## config.mk

```make
export PLATFORM = ihp-sg13g2
export DESIGN_NAME = ram_arbiter_flat
export DESIGN_NICKNAME = d
export VERILOG_FILES = /design/src/rtl/ram_arb_pkg.sv /design/src/rtl/ram_arbiter_if.sv /design/src/rtl/ram_arbiter_rr_arb2.sv /design/src/rtl/ram_arbiter.sv /design/src/flat_wrapper.sv
export SDC_FILE = /design/constraint.sdc
export NUM_CORES = 1
export LEC_CHECK = 0
export ABC_AREA = 1
export BUFFER_PORTS_ARGS = -buffer_cell sg13g2_buf_1
export CAP_MARGIN = 25
export CORE_AREA = 22 22 99 102
export CTS_BUF_LIST = sg13g2_buf_16
export DETAILED_ROUTE_END_ITERATION = 12
export DIE_AREA = 0 0 121 124
export PLACE_DENSITY = 0.86
export SYNTH_ARGS = -nofsm -noshare
export SYNTH_HDL_FRONTEND = slang
export SYNTH_SLANG_ARGS = --single-unit
```

## constraint.sdc

```tcl
create_clock -name clk -period 2.2 [get_ports clk]
set_input_delay 0.22 -clock clk [delete_from_list [all_inputs] [get_ports clk]]
set_output_delay 0.22 -clock clk [all_outputs]
set_load 0.02 [all_outputs]
```

## src/rtl/ram_arb_pkg.sv

```systemverilog
// ram_arb_pkg: shared constants for the two-requester RAM arbiter.
// Holds the default bus widths and the arbiter FSM state encoding.
package ram_arb_pkg;

  localparam int DATA_W_DEF = 8;
  localparam int ADDR_W_DEF = 8;

  localparam logic [1:0] ST_IDLE    = 2'd0;
  localparam logic [1:0] ST_ISSUE   = 2'd1;
  localparam logic [1:0] ST_CAPTURE = 2'd2;
  localparam logic [1:0] ST_DONE    = 2'd3;

endpackage

```

## src/rtl/ram_arbiter_if.sv

```systemverilog
// ram_arbiter_if: bundles the requester handshake and the RAM port of the
// arbiter.
//   requester side : req0/1, we0/1, addr0/1, wdata0/1 in; done0/1, rdata, busy out
//   RAM side       : ram_rd, ram_wr, ram_addr, ram_d_in out; ram_d_out in
// modport slave is the arbiter view, modport master is the environment view.
interface ram_arbiter_if
  import ram_arb_pkg::*;
#(
  parameter int DATA_W = DATA_W_DEF,
  parameter int ADDR_W = ADDR_W_DEF
);

  logic              req0;
  logic              req1;
  logic              we0;
  logic              we1;
  logic [ADDR_W-1:0] addr0;
  logic [ADDR_W-1:0] addr1;
  logic [DATA_W-1:0] wdata0;
  logic [DATA_W-1:0] wdata1;
  logic              done0;
  logic              done1;
  logic [DATA_W-1:0] rdata;
  logic              busy;
  logic              ram_rd;
  logic              ram_wr;
  logic [ADDR_W-1:0] ram_addr;
  logic [DATA_W-1:0] ram_d_in;
  logic [DATA_W-1:0] ram_d_out;

  modport slave (
    input  req0, req1, we0, we1, addr0, addr1, wdata0, wdata1, ram_d_out,
    output done0, done1, rdata, busy, ram_rd, ram_wr, ram_addr, ram_d_in
  );

  modport master (
    output req0, req1, we0, we1, addr0, addr1, wdata0, wdata1, ram_d_out,
    input  done0, done1, rdata, busy, ram_rd, ram_wr, ram_addr, ram_d_in
  );

endinterface

```

## src/rtl/ram_arbiter_rr_arb2.sv

```systemverilog
// rr_arb2: combinational two-way round-robin pick.
//   req0_i, req1_i   : requests
//   last_winner_i    : requester granted most recently
//   gnt_valid_o      : at least one request present
//   gnt_o            : index of the granted requester
module rr_arb2 (
  input  logic req0_i,
  input  logic req1_i,
  input  logic last_winner_i,
  output logic gnt_valid_o,
  output logic gnt_o
);

  assign gnt_valid_o = req0_i | req1_i;
  // Under contention the requester that did not win last time goes next;
  // otherwise the lone requester wins (req1_i alone selects index 1).
  assign gnt_o = (req0_i & req1_i) ? ~last_winner_i : req1_i;

endmodule

```

## src/rtl/ram_arbiter.sv

```systemverilog
// ram_arbiter: serialises single-word accesses from two requesters onto one
// synchronous RAM port with round-robin arbitration.
//   clk   : clock, all state on rising edge
//   rst_n : asynchronous active-low reset
//   bus   : ram_arbiter_if.slave (requester handshake + RAM port)
// All outputs are registered.
//
// state      | meaning
// -----------+-------------------------------------------------
// ST_IDLE    | waiting for a request; arbitrates and latches cmd
// ST_ISSUE   | one-cycle ram_rd or ram_wr strobe
// ST_CAPTURE | read only: load ram_d_out into rdata
// ST_DONE    | done pulse to the winner; record last winner
module ram_arbiter
  import ram_arb_pkg::*;
#(
  parameter int DATA_W = DATA_W_DEF,
  parameter int ADDR_W = ADDR_W_DEF
) (
  input  logic          clk,
  input  logic          rst_n,
  ram_arbiter_if.slave  bus
);

  logic [1:0]        state_q, state_d;
  logic              last_winner_q, last_winner_d;
  logic              winner_q, winner_d;
  logic              cmd_we_q, cmd_we_d;
  logic [ADDR_W-1:0] cmd_addr_q, cmd_addr_d;
  logic [DATA_W-1:0] cmd_wdata_q, cmd_wdata_d;
  logic              done0_q, done0_d;
  logic              done1_q, done1_d;
  logic [DATA_W-1:0] rdata_q, rdata_d;
  logic              busy_q, busy_d;
  logic              ram_rd_q, ram_rd_d;
  logic              ram_wr_q, ram_wr_d;
  logic [ADDR_W-1:0] ram_addr_q, ram_addr_d;
  logic [DATA_W-1:0] ram_d_in_q, ram_d_in_d;

  logic gnt_valid;
  logic gnt;

  rr_arb2 u_rr_arb2 (
    .req0_i        (bus.req0),
    .req1_i        (bus.req1),
    .last_winner_i (last_winner_q),
    .gnt_valid_o   (gnt_valid),
    .gnt_o         (gnt)
  );

  always_comb begin
    state_d       = state_q;
    last_winner_d = last_winner_q;
    winner_d      = winner_q;
    cmd_we_d      = cmd_we_q;
    cmd_addr_d    = cmd_addr_q;
    cmd_wdata_d   = cmd_wdata_q;
    rdata_d       = rdata_q;
    done0_d       = 1'b0;
    done1_d       = 1'b0;
    ram_rd_d      = 1'b0;
    ram_wr_d      = 1'b0;
    // RAM address/data simply follow the command registers between grants.
    ram_addr_d    = cmd_addr_q;
    ram_d_in_d    = cmd_wdata_q;

    case (state_q)
      ST_IDLE: begin
        if (gnt_valid) begin
          winner_d    = gnt;
          cmd_we_d    = gnt ? bus.we1    : bus.we0;
          cmd_addr_d  = gnt ? bus.addr1  : bus.addr0;
          cmd_wdata_d = gnt ? bus.wdata1 : bus.wdata0;
          // Strobe is registered together with the state change so it is
          // visible for exactly the ISSUE cycle.
          ram_wr_d    = cmd_we_d;
          ram_rd_d    = ~cmd_we_d;
          ram_addr_d  = cmd_addr_d;
          ram_d_in_d  = cmd_wdata_d;
          state_d     = ST_ISSUE;
        end
      end
      ST_ISSUE: begin
        if (cmd_we_q) begin
          done0_d = ~winner_q;
          done1_d = winner_q;
          state_d = ST_DONE;
        end else begin
          state_d = ST_CAPTURE;
        end
      end
      ST_CAPTURE: begin
        rdata_d = bus.ram_d_out;
        done0_d = ~winner_q;
        done1_d = winner_q;
        state_d = ST_DONE;
      end
      ST_DONE: begin
        last_winner_d = winner_q;
        state_d       = ST_IDLE;
      end
      default: state_d = ST_IDLE;
    endcase

    busy_d = (state_d != ST_IDLE);
  end

  always_ff @(posedge clk or negedge rst_n) begin
    if (!rst_n) begin
      state_q       <= ST_IDLE;
      last_winner_q <= 1'b1;
      winner_q      <= 1'b0;
      cmd_we_q      <= 1'b0;
      cmd_addr_q    <= '0;
      cmd_wdata_q   <= '0;
      done0_q       <= 1'b0;
      done1_q       <= 1'b0;
      rdata_q       <= '0;
      busy_q        <= 1'b0;
      ram_rd_q      <= 1'b0;
      ram_wr_q      <= 1'b0;
      ram_addr_q    <= '0;
      ram_d_in_q    <= '0;
    end else begin
      state_q       <= state_d;
      last_winner_q <= last_winner_d;
      winner_q      <= winner_d;
      cmd_we_q      <= cmd_we_d;
      cmd_addr_q    <= cmd_addr_d;
      cmd_wdata_q   <= cmd_wdata_d;
      done0_q       <= done0_d;
      done1_q       <= done1_d;
      rdata_q       <= rdata_d;
      busy_q        <= busy_d;
      ram_rd_q      <= ram_rd_d;
      ram_wr_q      <= ram_wr_d;
      ram_addr_q    <= ram_addr_d;
      ram_d_in_q    <= ram_d_in_d;
    end
  end

  assign bus.done0    = done0_q;
  assign bus.done1    = done1_q;
  assign bus.rdata    = rdata_q;
  assign bus.busy     = busy_q;
  assign bus.ram_rd   = ram_rd_q;
  assign bus.ram_wr   = ram_wr_q;
  assign bus.ram_addr = ram_addr_q;
  assign bus.ram_d_in = ram_d_in_q;

endmodule

```

## src/flat_wrapper.sv

```systemverilog
// flat-port wrapper written by rule: the top's interface ports become plain ports
module ram_arbiter_flat import ram_arb_pkg::*;
#(
  parameter int DATA_W = DATA_W_DEF,
  parameter int ADDR_W = ADDR_W_DEF
)
  (clk, rst_n, bus_req0, bus_req1, bus_we0, bus_we1, bus_addr0, bus_addr1, bus_wdata0, bus_wdata1, bus_ram_d_out, bus_done0, bus_done1, bus_rdata, bus_busy, bus_ram_rd, bus_ram_wr, bus_ram_addr, bus_ram_d_in);
  ram_arbiter_if #(.DATA_W(DATA_W), .ADDR_W(ADDR_W)) bus_i ();
  input  logic clk;
  input  logic rst_n;
  input wire logic [$bits(bus_i.req0)-1:0] bus_req0;
  input wire logic [$bits(bus_i.req1)-1:0] bus_req1;
  input wire logic [$bits(bus_i.we0)-1:0] bus_we0;
  input wire logic [$bits(bus_i.we1)-1:0] bus_we1;
  input wire logic [$bits(bus_i.addr0)-1:0] bus_addr0;
  input wire logic [$bits(bus_i.addr1)-1:0] bus_addr1;
  input wire logic [$bits(bus_i.wdata0)-1:0] bus_wdata0;
  input wire logic [$bits(bus_i.wdata1)-1:0] bus_wdata1;
  input wire logic [$bits(bus_i.ram_d_out)-1:0] bus_ram_d_out;
  output wire logic [$bits(bus_i.done0)-1:0] bus_done0;
  output wire logic [$bits(bus_i.done1)-1:0] bus_done1;
  output wire logic [$bits(bus_i.rdata)-1:0] bus_rdata;
  output wire logic [$bits(bus_i.busy)-1:0] bus_busy;
  output wire logic [$bits(bus_i.ram_rd)-1:0] bus_ram_rd;
  output wire logic [$bits(bus_i.ram_wr)-1:0] bus_ram_wr;
  output wire logic [$bits(bus_i.ram_addr)-1:0] bus_ram_addr;
  output wire logic [$bits(bus_i.ram_d_in)-1:0] bus_ram_d_in;
  assign bus_i.req0 = bus_req0;
  assign bus_i.req1 = bus_req1;
  assign bus_i.we0 = bus_we0;
  assign bus_i.we1 = bus_we1;
  assign bus_i.addr0 = bus_addr0;
  assign bus_i.addr1 = bus_addr1;
  assign bus_i.wdata0 = bus_wdata0;
  assign bus_i.wdata1 = bus_wdata1;
  assign bus_i.ram_d_out = bus_ram_d_out;
  assign bus_done0 = bus_i.done0;
  assign bus_done1 = bus_i.done1;
  assign bus_rdata = bus_i.rdata;
  assign bus_busy = bus_i.busy;
  assign bus_ram_rd = bus_i.ram_rd;
  assign bus_ram_wr = bus_i.ram_wr;
  assign bus_ram_addr = bus_i.ram_addr;
  assign bus_ram_d_in = bus_i.ram_d_in;
  ram_arbiter #(.DATA_W(DATA_W), .ADDR_W(ADDR_W)) u_core (.clk(clk), .rst_n(rst_n), .bus(bus_i));
endmodule
```

==> results of run 1 <==
-- synth_stat cells --
cell	count	area share
nand2_1	37	0.091
dfrbpq_1	34	0.56
nand3_1	34	0.10
inv_1	21	0.039
nand2b_1	17	0.052
mux2_1	8	0.049
nor2_1	6	0.015
buf_8	5	0.040
a21oi_1	3	0.0092
buf_1	2	0.0049
nand2_2	2	0.0074
o21ai_1	2	0.0062
buf_2	1	0.0031
inv_2	1	0.0025
nor2b_1	1	0.0031
nor3_2	1	0.0055
or2_1	1	0.0031
-- flip-flops by register name (all words and copies together), names as in the netlist --
name	flops
u_core.last_winner_q	1
u_core.cmd_wdata_q	8
u_core.bus.done1	1
u_core.cmd_addr_q	8
u_core.bus.rdata	8
u_core.bus.busy	1
u_core.bus.ram_rd	1
u_core.cmd_we_q	1
u_core.state_q	2
u_core.winner_q	1
u_core.bus.done0	1
u_core.bus.ram_wr	1
-- metal layers --
metal   vias up  track usage  share of wire
Metal5        -            0              0
Metal4        0            0          0.014
Metal3       26       0.0875           0.43
Metal2      589        0.167           0.55
Metal1      775            -              -
-- worst paths after layout --
kind / from / endpoint / depth (start not counted)
max: bus_req1 / u_core.cmd_wdata_q[0] / 8
min: bus_ram_d_out[5] / u_core.bus.rdata[5] / 2
max reg2reg: u_core.state_q[0] / u_core.cmd_wdata_q[0] / 6
min reg2reg: u_core.cmd_wdata_q[7] / u_core.cmd_wdata_q[7] / 2
max in group asynchronous: rst_n / u_core.cmd_wdata_q[5] / 3
min in group asynchronous: rst_n / u_core.cmd_addr_q[2] / 1
-- power by group --
group          total (mW)  internal (mW)  switching [mW]
Clock               0.817          0.601           0.216
Combinational       0.734          0.284           0.450
Sequential           1.34           1.25          0.0888
Total                2.89           2.14           0.754
-- area by class of cell --
class | count | share of cell area
clock inverter | 6 | 0.00833
inverter | 22 | 0.0310
multi-input combinational | 112 | 0.261
timing repair buffer | 92 | 0.171
clock buffer | 9 | 0.104
sequential | 34 | 0.425
-- cell families after synthesis --
group                  Yosys count  share of synthesized area
AND/OR/NAND/NOR                 99                      0.282
flip-flops                      34                      0.565
buffers and inverters           30                     0.0892
multiplexers                     8                     0.0492
AO/OA/AOI/OAI                    5                     0.0154
-- worst max-delay path: stages --
cell	delay, ns
buf_1	0.10
nor2_1	0.07
nor3_2	0.20
buf_1	0.19
buf_1	0.15
buf_1	0.15
nand3_1	0.12
nand2_1	0.04
-- metrics by stage --
step	area, um^2	total power [mW]	hold slack, ns	instances
finish	3920	2.89	0.259	275
global route	3920	3.03	0.248	275
CTS	3920	2.92	0.249	275
detailed placement	3480	2.09	0.278	260
global placement	3480	2.07	0.282	260
floorplan	2950	1.86	0.258	176
-- placed cells by master (no fill, tap or decap) --
| cell | instances |
|---|---|
| nand2b_1 | 17 |
| or2_1 | 1 |
| nor2b_1 | 1 |
| nor2_1 | 6 |
| o21ai_1 | 2 |
| inv_2 | 1 |
| inv_1 | 27 |
| nand2_2 | 2 |
| nand2_1 | 37 |
| mux2_1 | 8 |
| dfrbpq_1 | 34 |
| a21oi_1 | 3 |
| nand3_1 | 34 |
| nor3_2 | 1 |
| buf_1 | 91 |
| buf_2 | 1 |
| buf_16 | 9 |
==> results list, run 1 <==
* Largest net degree at the start of global routing: 9
- TritonCTS built the clock tree.
- Achievable clock frequency: 0.834 GHz
* Die width: 121 um
- In the final layout, flip-flops and latches occupy 1670 um^2.
* WP data arrival: 1.24 ns
* Number of routed nets with antenna violations: 0
- The total overflow left after global routing is 0.
* Routed length on Metal4: 89 um
* Antenna diode count: 0
- In the detailed route, the total length drawn on Metal3 is 2760 um.
* Type of element capturing the critical path: flop
- Number of well-tap cells placed: 0
* Via count of the first global-routing pass: 1424
* Total Nets Final: 317
* # setup viols final: 0
- Post-CTS clock slew at the launch and capture registers of the worst setup and hold paths: 0.02 ns
- The detailed router placed 1390 vias in this run.
- FF-to-FF setup slack: 1.00 ns
* Effective utilization at floorplan: 0.508
- The share of the Yosys chip area taken by registers is 0.565.
- Count of max-cap constraint violations: 0
- Final period util: 0.545
- Dividing total power by cell area gives a power density of 738 nW/um^2.
* Result of the run: finished clean
* Detailed placement HPWL: 5170 um
- Total area of multi-input combinational cells: 1020 um^2
- From synthesis to final layout, the design area changed by 32.8%.
* Fin Clk Skew: 0.00231 ns
- Number of max-fanout violations in the final report: 0
* Synthesized net count: 222
- Core footprint: 5810 um^2
* Total Die Area: 15000 um^2
- The number of antenna violations at the first check in global routing came to 0.
- Critical Path Fanout Max: 7
- In the routed design, unresolved DRC markers number 0.
- Leak: 145 nW
* Util after Layout: 0.675
- For the worst setup path, the data required time is 2.24 ns.
- Clock root cell: buf_16
* Layout cell share with drive strength beyond 1: 0.0509
* Yosys warning count: 1
- Adding up every negative setup slack in the final design gives 0 ns.
- Wire length of the first global-routing pass: 9630 um
- Across every metal layer, demand over resource in global routing totals 0.0614.
- Clock net sink count: 34
* Number of pins exceeding their max-slew limit in the final report: 0
- Number of DRC markers after the initial detailed-route iteration: 91
- For the finished layout, the period the worst path requires is 1.20 ns.
* Post-synthesis instance area: 2950 um^2
* Transition time of the tightest slew-check pin: 0.228 ns
* Row cnt: 20
- Wires add up to 6390 um.
- The worst path meets setup with 1.00 ns of slack.
- Metal2 routed wirelength after detailed routing: 3530 um
- Setup repair after global routing left no endpoint under its margin.
- The clock passes through at most 2 buffers.
- Timing analysis after detailed placement gives a worst setup slack of 0.853 ns.
- Routed WL per cell: 23.2 um
* Number of gates given a new drive strength after cts: 0
- Count of boundary I/O pins: 75
- Hold Path Class: input pin to flop
- The synthesized netlist contains 17 unique library cells.
- Post-CTS timing repair inserted 0 buffers for setup.
* Detailed-router iteration count before antenna repair: 4
* Total of hold buffers inserted after clock tree synthesis: 0
- Worst skew pair latency: 0.16 ns
- Number of H-tree levels: 3
- Post-DR vias/cell: 5.05
- IR drop worst, VDD: 6.04 mV
- STA classifies the critical path startpoint as an input pin.
- The final number of hold-violating endpoints came to 0.
- GPL Wtd Cong: 0.527
- Count of mapped cells out of synthesis: 176
- A synthesized cell averages 16.8 um^2.
* Remaining max-slew budget at the tightest pin: 0.909
- The setup path with the least slack is of type input pin to flop.
- TritonCTS buffer count: 9
- Buffers placed on the I/O ports in this run total 74.
- The synthesized design contains 34 register bits.
- Number of fillers in the final layout: 288
* Vertical die dimension: 124 um
(Power assumes the default switching activity.)
==> run 2: changes to the inputs <==
--- a/config.mk
+++ b/config.mk
@@ -8,11 +8,11 @@
 export ABC_AREA = 1
 export BUFFER_PORTS_ARGS = -buffer_cell sg13g2_buf_1
 export CAP_MARGIN = 25
-export CORE_AREA = 22 22 99 102
+export CORE_AREA = 22 22 101 104
 export CTS_BUF_LIST = sg13g2_buf_16
 export DETAILED_ROUTE_END_ITERATION = 12
-export DIE_AREA = 0 0 121 124
-export PLACE_DENSITY = 0.86
+export DIE_AREA = 0 0 123 126
+export PLACE_DENSITY = 0.82
 export SYNTH_ARGS = -nofsm -noshare
 export SYNTH_HDL_FRONTEND = slang
 export SYNTH_SLANG_ARGS = --single-unit
==> constraint.sdc (replaced) <==
create_clock -name clk -period 1.2 [get_ports clk]
set_input_delay 0.12 -clock clk [delete_from_list [all_inputs] [get_ports clk]]
set_output_delay 0.12 -clock clk [all_outputs]
set_load 0.02 [all_outputs]
==> run 2 against run 1 <==
  * Critical path depth fell by 4
  * Sequential power rose by 84%
  * Highest routed layer unchanged
  * Sequential share of layout area fell by 0.16 points
  * Wire length fell by 1.1%
==> results list, run 2 (synthesis gave the netlist of run 1 again) <==
- Broken down by cell family, the worst path's largest delay share belongs to simple AND/OR/NAND/NOR gates.
- After layout, the minimum clock period comes to 0.949 ns.
- Required time at the endpoint of the critical path: 1.24 ns (-1.00 ns)
- The critical path goes through nor3_2 > buf_1 > nand3_1 > nand2_1.
* Worst Hold End: u_core.bus.rdata[2]
- The total DRC errors in the routed layout came to 0 (unchanged).
- Clock tree synthesis selected as its root buffer the cell buf_16.
- Util after Layout: 0.630 (-0.0455)
* Detailed-router iteration count before antenna repair: 4 (unchanged)
- Total setup buffers inserted after CTS: 0 (unchanged)
- Number of gates given a new drive strength after cts: 0 (unchanged)
- The average via count per standard cell came to 5.06 (+0.14%).
* Number of max-fanout violations in the final report: 0 (unchanged)
- WP data arrival: 0.99 ns (-0.25 ns)
- The H-tree level count is 3 (unchanged).
- Setup repair after global routing missed its margin: false
- The critical path depth in cells came to 4 (-4).
- Count of cells along the worst hold path: 2 (unchanged)
* Buffers plus inverters on the worst setup path: 1 (-3)
* Layout cell share with drive strength beyond 1: 0.0505 (-0.000368)
- The final standard cell count with taps included and fillers excluded was 277 (+0.73%).
* Via count: 1402 (+0.86%)
- The peak fanout along the critical path was 7 (unchanged).
- The global-route wire length before repair is 9910 um (+3.0%).
- The overflow left after global routing is 0 (unchanged).
* Crit Reg-Reg Startpoint: u_core.state_q[0]
- The overall die height was 126 um (+1.6%).
* Die width: 123 um (+1.7%)
- The average wire per standard cell was 22.8 um (-1.8%).
* Antenna diode count: 0 (unchanged)
- The top cell types in the final layout, fill and taps aside, are buf_1, nand2_1, nand3_1, dfrbpq_1, inv_1.
- Number of pins exceeding their max-slew limit in the final report: 0 (unchanged)
- GPL Wtd Cong: 0.540 (+2.5%)
* Achievable clock frequency: 1.05 GHz
- The number of input and output port buffers inserted is 74 (unchanged).
- The total negative setup slack is 0 ns (unchanged).
- Total of hold buffers inserted after clock tree synthesis: 0 (unchanged)
- Relative to the synthesized area, the layout overhead comes to 33.3%.
* CTS tree: built
- Final period util: 0.791
- FF-to-FF setup slack: 0.25 ns (-0.75 ns)
- The largest net degree at the start of global routing came to 9 (unchanged).
- Fin Clk Skew: 0.00160 ns (-0.000703 ns)
- The tap cell count was 0 (unchanged).
- Detailed placement HPWL: 5300 um (+2.5%)
- The static power due to leakage was 169 nW (+16%).
* Final worst setup slack: 0.251 ns (-0.749 ns)
- Effective utilization at floorplan: 0.472 (-0.0360)
* TritonCTS buffer count: 9 (unchanged)
* Transition time of the tightest slew-check pin: 0.222 ns (-0.00551 ns)
- Hold Path Class: input pin to flop
- Worst skew pair latency: 0.16 ns (about the same)
- Remaining max-slew budget at the tightest pin: 0.911 (+0.00220)
* Number of fillers in the final layout: 335 (+16%)
- Largest incremental delay on the critical path: 0.22 ns (+0.02 ns)
* Total Die Area: 15500 um^2 (+3.3%)
- Number of DRC markers after the initial detailed-route iteration: 67 (-26%)
* Result of the run: finished clean
- The number of clock sinks seen by CTS came to 34 (unchanged).
- The max-cap violation count was 0 (unchanged).
* Post-CTS clock slew at the launch and capture registers of the worst setup and hold paths: 0.02 ns (about the same)
- The worst setup path is captured at a flop.
- The final routed wirelength across all metal layers was 6320 um (-1.1%).
- Count of boundary I/O pins: 75 (unchanged)
- Startpoint of the worst hold path: bus_ram_d_out[2]
* Final Hold Viols: 0 (unchanged)
- The total number of placement rows came to 21 (+5.0%).
* Type of element launching the critical path: flop
- The number of nets in the layout came to 319 (+0.63%).
- Number of placed cells counting well taps: 262 (+0.77%)
* Worst Reg2Reg Path Length in Cells: 4 (-2)
- Via count of the first global-routing pass: 1502 (+5.5%)
- The total power divided by cell area is 1340 nW/um^2 (+82%).
- Reg-to-Reg End: u_core.cmd_wdata_q[0]
- For this design, the slowest cell found on the critical path is dfrbpq_1.
- Number of antenna violations at the first check in global routing: 0 (unchanged)
* IR drop worst, VDD: 11.7 mV (+94%)
* Core footprint: 6250 um^2 (+7.6%)
* Worst Setup Path Type: flop to flop
- The global-route total usage across every layer is 0.0592 (-0.00220).
- The post-place setup slack was 0.185 ns (-0.668 ns).
- Clock tree buffer depth: 2 (unchanged)
- The total setup violations reported at the end of the flow came to 0 (unchanged).
* Number of routed nets with antenna violations: 0 (unchanged)
* Most common cell after layout, fill and taps aside: buf_1
==> run 2: layout make-up <==
cell class              count  area, um^2  area share
flip-flops and latches     34        1670       0.423
multi-input cells         112        1020       0.260
repair buffers             94         684       0.174
clock buffers               9         408       0.104
inverters                  22         122      0.0309
clock inverters             6        32.7     0.00830
==> run 2: worst max path at each step <==
| stage | slack [ns] | start | end |
|---|---|---|---|
| floorplan | 0.45 | bus_req1 | u_core.cmd_addr_q[6] |
| global placement | 0.24 | bus_req1 | u_core.cmd_wdata_q[0] |
| detailed placement | 0.18 | bus_req1 | u_core.cmd_addr_q[5] |
| CTS | 0.25 | u_core.state_q[0] | u_core.cmd_addr_q[5] |
| global route | 0.19 | u_core.state_q[0] | u_core.cmd_addr_q[0] |
| finish | 0.25 | u_core.state_q[0] | u_core.cmd_wdata_q[0] |
==> run 2: power by group <==
group          switching [mW]  internal, mW  total (mW)
clock                   0.389          1.10        1.49
sequential              0.171          2.30        2.47
combinational           0.799         0.523        1.32
==> run 2: stage by stage <==
step / power (mW) / instance area [um^2] / hold slack [ns]
finish: 5.28 / 3930 / 0.158
global placement: 3.80 / 3490 / 0.279
CTS: 5.35 / 3930 / 0.148
floorplan: 3.41 / 2950 / 0.217
detailed placement: 3.84 / 3490 / 0.279
global route: 5.54 / 3930 / 0.147
==> run 2: metal layers <==
metal   GRT usage  part of all wire  routed length (um)
Metal5          0                 0                   0
Metal4          0             0.012                  76
Metal3     0.0919              0.45                2820
Metal2      0.153              0.54                3420
==> run 2: worst reg2reg max path, stage by stage, from the launching register on <==
cell	delay, ns
dfrbpq_1	0.22
nor3_2	0.22
buf_1	0.22
nand3_1	0.13
nand2_1	0.04
